`config.mk`:
```
export PLATFORM = asap7
export DESIGN_NAME = button_event_arbiter_flat
export DESIGN_NICKNAME = d
export VERILOG_FILES = /design/src/rtl/button_event_arbiter_pkg.sv /design/src/rtl/button_event_arbiter_if.sv /design/src/rtl/button_event_arbiter_debounce.sv /design/src/rtl/button_event_arbiter.sv /design/src/flat_wrapper.sv
export SDC_FILE = /design/constraint.sdc
export NUM_CORES = 1
export LEC_CHECK = 0
export BUFFER_PORTS_ARGS = -buffer_cell BUFx4_ASAP7_75t_R
export CORE_ASPECT_RATIO = 1.2
export CORE_MARGIN = 1
export CORE_UTILIZATION = 50
export CORNER = BC
export CTS_CLUSTER_SIZE = 16
export DETAILED_ROUTE_END_ITERATION = 10
export MAX_ROUTING_LAYER = M5
export PLACE_DENSITY = 0.7
export SLEW_MARGIN = 15
export SYNTH_ARGS = -nofsm -noshare
export SYNTH_HDL_FRONTEND = slang
export SYNTH_SLANG_ARGS = --single-unit
export TNS_END_PERCENT = 10
```
`constraint.sdc`:
```
# times in ps, capacitances in fF
create_clock -name clk -period 210 [get_ports clk]
set_clock_uncertainty 10 [all_clocks]
set_input_delay 10.5 -clock clk [delete_from_list [all_inputs] [get_ports clk]]
set_output_delay 10.5 -clock clk [all_outputs]
set_load 0.5 [all_outputs]
```
`src/rtl/button_event_arbiter_pkg.sv`:
```
// Shared types and defaults for the button event arbiter: arbiter state encoding,
// default sizing and the debounce counter width helper.
package button_event_arbiter_pkg;

   typedef enum logic {
      ST_IDLE    = 1'b0,
      ST_PRESENT = 1'b1
   } arb_state_t;

   localparam int N_BTN_DEF        = 4;
   localparam int DEBOUNCE_CYC_DEF = 16;

   function automatic int cnt_width(input int cyc);
      return (cyc < 2) ? 1 : $clog2(cyc);
   endfunction

endpackage

```
`src/rtl/button_event_arbiter_if.sv`:
```
// Single-event valid/ready port shared by all button channels.
interface button_event_arbiter_if #(
   parameter int ID_W = 2
);
   logic            evt_valid;
   logic [ID_W-1:0] evt_id;
   logic            evt_ready;

   modport master (output evt_valid, output evt_id, input evt_ready);
   modport slave  (input evt_valid, input evt_id, output evt_ready);
endinterface

```
`src/rtl/button_event_arbiter_debounce.sv`:
```
// One button channel: 2-FF synchroniser, debounce counter and a registered
// one-cycle pulse on each accepted 0->1 level change.
module button_event_arbiter_debounce
   import button_event_arbiter_pkg::*;
#(
   parameter int DEBOUNCE_CYC = DEBOUNCE_CYC_DEF
) (
   input  logic clk,
   input  logic rst,
   input  logic raw,
   output logic rise
);

   localparam int CNT_W = cnt_width(DEBOUNCE_CYC);

   logic             sync_p0;
   logic             sync_p1;
   logic             stable;
   logic             stable_p2;
   logic [CNT_W-1:0] cnt;

   always_ff @(posedge clk) begin
      if (rst) begin
         sync_p0   <= 1'b0;
         sync_p1   <= 1'b0;
         stable    <= 1'b0;
         stable_p2 <= 1'b0;
         cnt       <= '0;
         rise      <= 1'b0;
      end else begin
         // p0/p1: metastability guard on the asynchronous pin
         sync_p0 <= raw;
         sync_p1 <= sync_p0;
         // debounce: any agreement with the accepted level restarts the count
         if (sync_p1 == stable) begin
            cnt <= '0;
         end else if (cnt == CNT_W'(DEBOUNCE_CYC - 1)) begin
            stable <= sync_p1;
            cnt    <= '0;
         end else begin
            cnt <= cnt + 1'b1;
         end
         // p2: edge detect against the previous accepted level
         stable_p2 <= stable;
         rise      <= stable & ~stable_p2;
      end
   end

endmodule

```
`src/rtl/button_event_arbiter.sv`:
```
// Debounced button front end: per-channel press pulses are held as pending events
// and handed out one at a time over a valid/ready port in round-robin order.
module button_event_arbiter
   import button_event_arbiter_pkg::*;
#(
   parameter int N_BTN        = N_BTN_DEF,
   parameter int DEBOUNCE_CYC = DEBOUNCE_CYC_DEF,
   parameter int ID_W         = 2
) (
   input  logic                  clk,
   input  logic                  rst,
   input  logic [N_BTN-1:0]      btn_in,
   button_event_arbiter_if.master evt,
   output logic [N_BTN-1:0]      pending,
   output logic [N_BTN-1:0]      overrun,
   input  logic                  ovr_clr
);

   logic [N_BTN-1:0] rise;
   logic [N_BTN-1:0] clr;
   logic [N_BTN-1:0] set_ovr;
   arb_state_t       state;
   logic             valid;
   logic [ID_W-1:0]  cur_id;
   logic [ID_W-1:0]  last_grant;
   logic [ID_W-1:0]  pick;
   logic [ID_W-1:0]  idx;
   logic             found;
   logic             hs;

   for (genvar i = 0; i < N_BTN; i++) begin : g_ch
      button_event_arbiter_debounce #(
         .DEBOUNCE_CYC(DEBOUNCE_CYC)
      ) u_ch (
         .clk  (clk),
         .rst  (rst),
         .raw  (btn_in[i]),
         .rise (rise[i])
      );
   end

   assign hs            = valid & evt.evt_ready;
   assign evt.evt_valid = valid;
   assign evt.evt_id    = cur_id;

   always_comb begin
      clr = '0;
      if (hs) clr[cur_id] = 1'b1;
   end

   // A press landing on the same cycle as its own acceptance is a fresh event, not an overrun.
   assign set_ovr = rise & pending & ~clr;

   // Search starts just after the last grant so that channel gets lowest priority.
   always_comb begin
      pick  = '0;
      idx   = '0;
      found = 1'b0;
      for (int k = 1; k <= N_BTN; k++) begin
         idx = ID_W'((int'(last_grant) + k) % N_BTN);
         if (!found && pending[idx]) begin
            pick  = idx;
            found = 1'b1;
         end
      end
   end

   always_ff @(posedge clk) begin
      if (rst) begin
         state      <= ST_IDLE;
         valid      <= 1'b0;
         cur_id     <= '0;
         last_grant <= ID_W'(N_BTN - 1);
         pending    <= '0;
         overrun    <= '0;
      end else begin
         pending <= (pending & ~clr) | rise;
         overrun <= (ovr_clr ? '0 : overrun) | set_ovr;
         case (state)
            ST_IDLE: begin
               if (|pending) begin
                  cur_id <= pick;
                  valid  <= 1'b1;
                  state  <= ST_PRESENT;
               end
            end
            ST_PRESENT: begin
               if (evt.evt_ready) begin
                  valid      <= 1'b0;
                  last_grant <= cur_id;
                  state      <= ST_IDLE;
               end
            end
            default: begin
               valid <= 1'b0;
               state <= ST_IDLE;
            end
         endcase
      end
   end

endmodule
```
`src/flat_wrapper.sv`:
```
// flat-port wrapper written by rule: the top's interface ports become plain ports
module button_event_arbiter_flat import button_event_arbiter_pkg::*;
#(
   parameter int N_BTN        = N_BTN_DEF,
   parameter int DEBOUNCE_CYC = DEBOUNCE_CYC_DEF,
   parameter int ID_W         = 2
)
  (clk, rst, btn_in, pending, overrun, ovr_clr, evt_evt_valid, evt_evt_id, evt_evt_ready);
  button_event_arbiter_if #(.ID_W(ID_W)) evt_i ();
  input  logic clk;
  input  logic rst;
  input  logic [N_BTN-1:0] btn_in;
  output logic [N_BTN-1:0] pending;
  output logic [N_BTN-1:0] overrun;
  input  logic ovr_clr;
  output wire logic [$bits(evt_i.evt_valid)-1:0] evt_evt_valid;
  output wire logic [$bits(evt_i.evt_id)-1:0] evt_evt_id;
  input wire logic [$bits(evt_i.evt_ready)-1:0] evt_evt_ready;
  assign evt_evt_valid = evt_i.evt_valid;
  assign evt_evt_id = evt_i.evt_id;
  assign evt_i.evt_ready = evt_evt_ready;
  button_event_arbiter #(.N_BTN(N_BTN), .DEBOUNCE_CYC(DEBOUNCE_CYC), .ID_W(ID_W)) u_core (.clk(clk), .rst(rst), .btn_in(btn_in), .evt(evt_i), .pending(pending), .overrun(overrun), .ovr_clr(ovr_clr));
endmodule
```
[Word level (Yosys, flattened, before mapping)]
Index checks and enable logic that the tools add are counted.
Storage, ports and cells
  flip-flop bits (word level): 50
  bits of input ports: 8
  output and inout port bits: 11
  word-level logic and storage cells: 118
Cells by class
  add/sub/neg operators: 8
  magnitude comparators: 6
  equality and inequality tests: 10
  multiplexer cells: 25
  bitwise operators: 20
  reductions and logical operators: 19
Operators with widths (count)
  $add A4 B1 Y4 const B: 4
  $eq A4 B4 Y1 const B: 4
  $lt A2 B3 Y1 const B: 5
  $reduce_and A2 Y1: 7
  $and A4 B4 Y4: 3
  $mux W1: 12
  $reduce_or A3 Y1: 4
  $not A1 Y1: 9
  $bmux W1 S2: 4
  $mux W2: 4
  $mux W4: 2
  $or A4 B4 Y4: 2
  $and A1 B1 Y1: 5
  $add A2 B1 Y2 const B: 2
  $add A2 B2 Y2 const B: 2
  $eq A1 B1 Y1: 4
  $logic_and A1 B1 Y1: 4
  $not A4 Y4: 1
  $pmux W1 S2: 2
  $reduce_or A4 Y1: 1
  $logic_not A1 Y1: 3
  $demux W1 S2: 1
  $ge A2 B1 Y1 const B: 1
  $ne A2 B1 Y1 const B: 1
  $ne A2 B2 Y1 const B: 1

[Depth between registers and ports, before layout]
  depth after elaboration: 13
  depth in mapped cells: 5
  gate-level depth less buffers: 5

[Modules after synthesis]
A second synthesis with hierarchy kept.
Second synthesis, totals
  cell total of the unflattened synthesis: 207
  area total of the unflattened synthesis: 29.568 um^2
Modules (own cells, without submodules)
  button_event_arbiter_debounce: instances 4, cells each 28, area an instance 4.534 um^2, seq. area each 2.624 um^2
  button_event_arbiter: instances 1, cells each 95, area an instance 11.431 um^2, seq. area each 4.082 um^2

[Least setup slack after synthesis]
OpenSTA, ideal clock, no wires.
  path kind: flip-flop to flip-flop
  from: reg u_core.pending[1]
  to: reg u_core.cur_id[1] (netlist: u_core.evt.evt_id[1])
  setup time: 15.2 ps
  arrival time: 139.5 ps
  data required time: 184.8 ps
  path slack: 45.3 ps
  cell stages (with the launch flop): 5
  buffers on the path: 0
  clock period less this slack: 164.7 ps
  cell sequence: DFFHQNx1 > AND4x2 > OR2x6 > AO221x1 > OA211x2
Between the ends
  longest elaborated chain between the ends: 12
  elaborated cells between the ends (all ways): 23
  those cells by class: mux (15); reduce/logical (8)
Ends and longest elaborated chain
  start: declaration: line button_event_arbiter.sv:14  | output logic [N_BTN-1:0] pending,
  start signal: assignment: line button_event_arbiter.sv:77  | pending <= (pending & ~clr) | rise;
  $bmux W1 S2: line button_event_arbiter.sv:61  | if (!found && pending[idx]) begin
  $mux W1 (implied by the code): line button_event_arbiter.sv:61
  $mux W1: line button_event_arbiter.sv:61
  $logic_not A1 Y1: line button_event_arbiter.sv:61
  $logic_and A1 B1 Y1: line button_event_arbiter.sv:61
  $mux W1: line button_event_arbiter.sv:61
  $logic_not A1 Y1: line button_event_arbiter.sv:61
  $logic_and A1 B1 Y1: line button_event_arbiter.sv:61
  $mux W1: line button_event_arbiter.sv:61
  $logic_not A1 Y1: line button_event_arbiter.sv:61
  $logic_and A1 B1 Y1: line button_event_arbiter.sv:61
  $mux W2: line button_event_arbiter.sv:61
  end signal: assignment: line button_event_arbiter.sv:82  | cur_id <= pick;
  end: declaration: line button_event_arbiter.sv:24  | logic [ID_W-1:0] cur_id;
Several ways; a longest one is shown, not always the timed one. The select of a mux whose other input is x is not followed.
A chain may end at the register's enable or synchronous reset.

[Final worst setup path]
Ends and elaborated chain as after synthesis.

==> results.ini <==
[route]
vias = 1734
wl_um = 410
drc = 0
firstDrtPassIters = 4
drtIter0Drc = 30
viasPerCell = 5.90
ant_nets = 0
wl_per_cell_um = 1.39

[die]
start_util_pct = 51.0
die_w_um = 8.85
num_rows = 30
die_area_um2 = 90.4
die_height_um = 10.2
ioPinCount = 19
core_um2 = 55.1

[setup_path]
path_cells = AND4x2, OR2x6, AO221x1, OA211x2
cp-end-kind = flop
cp-start-kind = flop
max_stage_delay_ps = 61
arrival_ps = 192
crit_type = flop to flop
required_ps = 233
crit_fanout = 7
slowest_stage = DFFHQNx1

[power_and_ir_drop]
p_leak_nw = 20.7
ir_drop_mv = 3.50
power.density_nw_per_um2 = 16400

[timing]
hold_viol = 0
finalSetupViolations = 0
drv_slew = 0
fin_tns_setup_ps = 0
slew_headroom_pct = 68.7
fmax_ghz = 5.91
rsz0062_at_grt = false
min_period_ps = 169
finalCritPeriodShare_pct = 80.6
tightest_slew_ps = 100

[cells_and_area]
fin_util_pct = 60.6
final_nets = 242
final_layout_size_suffix_gt1_share_pct = 38.5
antenna_cells = 0
syn_to_final_growth_pct = 18.8
finalNonFillerCells = 294

[yosys]
synthCells = 193
synth_adder_area_share_pct = 0
yosysWarnings = 1
synth-compound-area-share_pct = 15.1
yosysSeqAreaShare_pct = 51.8
synthDistinctLibCells = 28
synthXorXnorAreaFrac_pct = 4.56
synthesis.nets = 201
synth_comb_area_leader = simple AND/OR/NAND/NOR gates
syn_area_per_cell_um2 = 0.146
ys_ff_latch = 50
netlist_area_um2 = 28.1
synth-simple-area-share_pct = 23.6

[worst_hold_path]
min-delay-path-class = input port to flop

[place]
dp.cells = 267
hpwl_um = 296
place_congestion = 0.660
io_buffer_count = 18

[clock_network]
htreeDepth = 2
clk_latency_ps = 41
cts-root-buf = BUFx2
cts_resized = 0
numCtsBuffers = 5
clk_path_buf_depth = 2
cts_tree = built
cts.sink_count = 50
hold_buffers = 19
post_cts.repair.setup_buffers = 0
clk_pin_slew_ps = 31

[run]
max_cap_viol_count = 0

[grt]
grt_pass1_vias = 1707
grt_max_degree = 23
grt_overflow = 0
grt_pass1_wl_um = 702
grt_usage_pct = 7.98

[status]
status = finished, final reports clean

power by group:
group / leakage, nW / internal (mW) / switching (mW) / total (mW)
logic: 12.2 / 0.0168 / 0.0128 / 0.0297
clock network: 0.353 / 0.0468 / 0.110 / 0.157
registers: 8.13 / 0.360 / 0.00268 / 0.362
final cells by class:
type,count,area (µm²)
inverters,19,0.991
multi-input cells,119,12.2
fillers,259,21.7
clock inverters,1,0.0729
well taps,60,1.75
repair buffers,39,3.38
clock buffers,6,0.481
flip-flops and latches,50,14.6
synth_stat cells, drive strengths merged:
cell type  count  area (µm²)
OAI22          4       0.583
AND3          23        2.01
AND2          17        1.49
AO32           2       0.233
OA211          6       0.700
OR4            1       0.102
AND5           1       0.117
OR3            4       0.350
AOI21          6       0.700
AO221          1       0.146
INV           19       0.991
OA21           1       0.102
DFFHQN        50        14.6
BUF            5       0.394
OR2            5       0.525
AO22           2       0.262
NAND2         11       0.962
XOR2           8        1.28
NOR2          11       0.962
OAI21          5       0.583
AND4           1       0.117
AO21           9       0.787
OA33           1       0.146
per-stage QoR:
stage / power, mW / worst slack, ps / instance area, µm² / hold WS (ps)
after floorplan: 0.393 / 45.3 / 28.1 / 2.65
after global placement: 0.398 / 42.7 / 31.4 / 20.1
after detailed placement: 0.398 / 41.6 / 31.4 / 20.1
after CTS: 0.551 / 40.9 / 33.3 / 0.650
after global routing: 0.563 / 37.4 / 33.4 / 5.24
final: 0.549 / 40.7 / 33.4 / 7.52
logic make-up (layout without fill, tap and decap cells):
family | Yosys count | in the layout
AOI/OAI and AO/OA | 37 | 37
xor gates and xnor gates | 8 | 8
buffers and inverters | 24 | 65
DFF | 50 | 50
and+or+nand+nor | 74 | 74
final timing paths:
path                                                          startpoint                             endpoint  slack, ps  cells past startpoint
worst min-delay path                                             ovr_clr         u_core.overrun[2]$_SDFF_PP0_          8                      5
worst min register to register  u_core.g_ch[1].u_ch.stable_p2$_SDFF_PP0_  u_core.g_ch[1].u_ch.rise$_SDFF_PP0_         24                      1
worst max register to register              u_core.pending[1]$_SDFF_PP0_    u_core.evt.evt_id[1]$_SDFFE_PP0P_         41                      4
worst max-delay path                        u_core.pending[1]$_SDFF_PP0_    u_core.evt.evt_id[1]$_SDFFE_PP0P_         41                      4
cells in the final DEF, fill, tap and decap left out, types with 5 or more instances in the layout:
| cell | n |
|---|---|
| OA211x2 | 6 |
| NOR2x1 | 11 |
| AND3x1 | 23 |
| AOI21x1 | 6 |
| DFFHQNx1 | 50 |
| AND2x2 | 17 |
| BUFx4 | 18 |
| XOR2x2 | 8 |
| NAND2x1 | 11 |
| INVx1 | 14 |
| AO21x1 | 9 |
| OAI21x1 | 5 |
| BUFx2 | 25 |
per-layer routing:
layer | global-route usage [%] | wire (µm) | up-vias
M2 | 12.3 | 162 | 917
M6 | - | 0 | 0
M5 | 2.35 | 14 | 0
M1 | - | - | 727
M4 | 1.84 | 21 | 19
M7 | - | 0 | -
M3 | 13.2 | 210 | 71
sequential cells by signal, indices dropped and copies added, names as in the netlist:
signal / flops
u_core.g_ch.u_ch.stable_p2: 4
u_core.evt.evt_valid: 1
u_core.pending: 4
u_core.last_grant: 2
u_core.g_ch.u_ch.rise: 4
u_core.overrun: 4
u_core.state: 1
u_core.g_ch.u_ch.sync_p1: 4
u_core.g_ch.u_ch.sync_p0: 4
u_core.g_ch.u_ch.stable: 4
u_core.evt.evt_id: 2
u_core.g_ch.u_ch.cnt: 16
critical path, delay by kind of cell, from the launching register on:
family	cells	cell delay, ps
AOI/OAI and AO/OA	2	34
DFF	1	61
and+or+nand+nor	2	55
No activity file was read; power rests on OpenSTA's default activity.
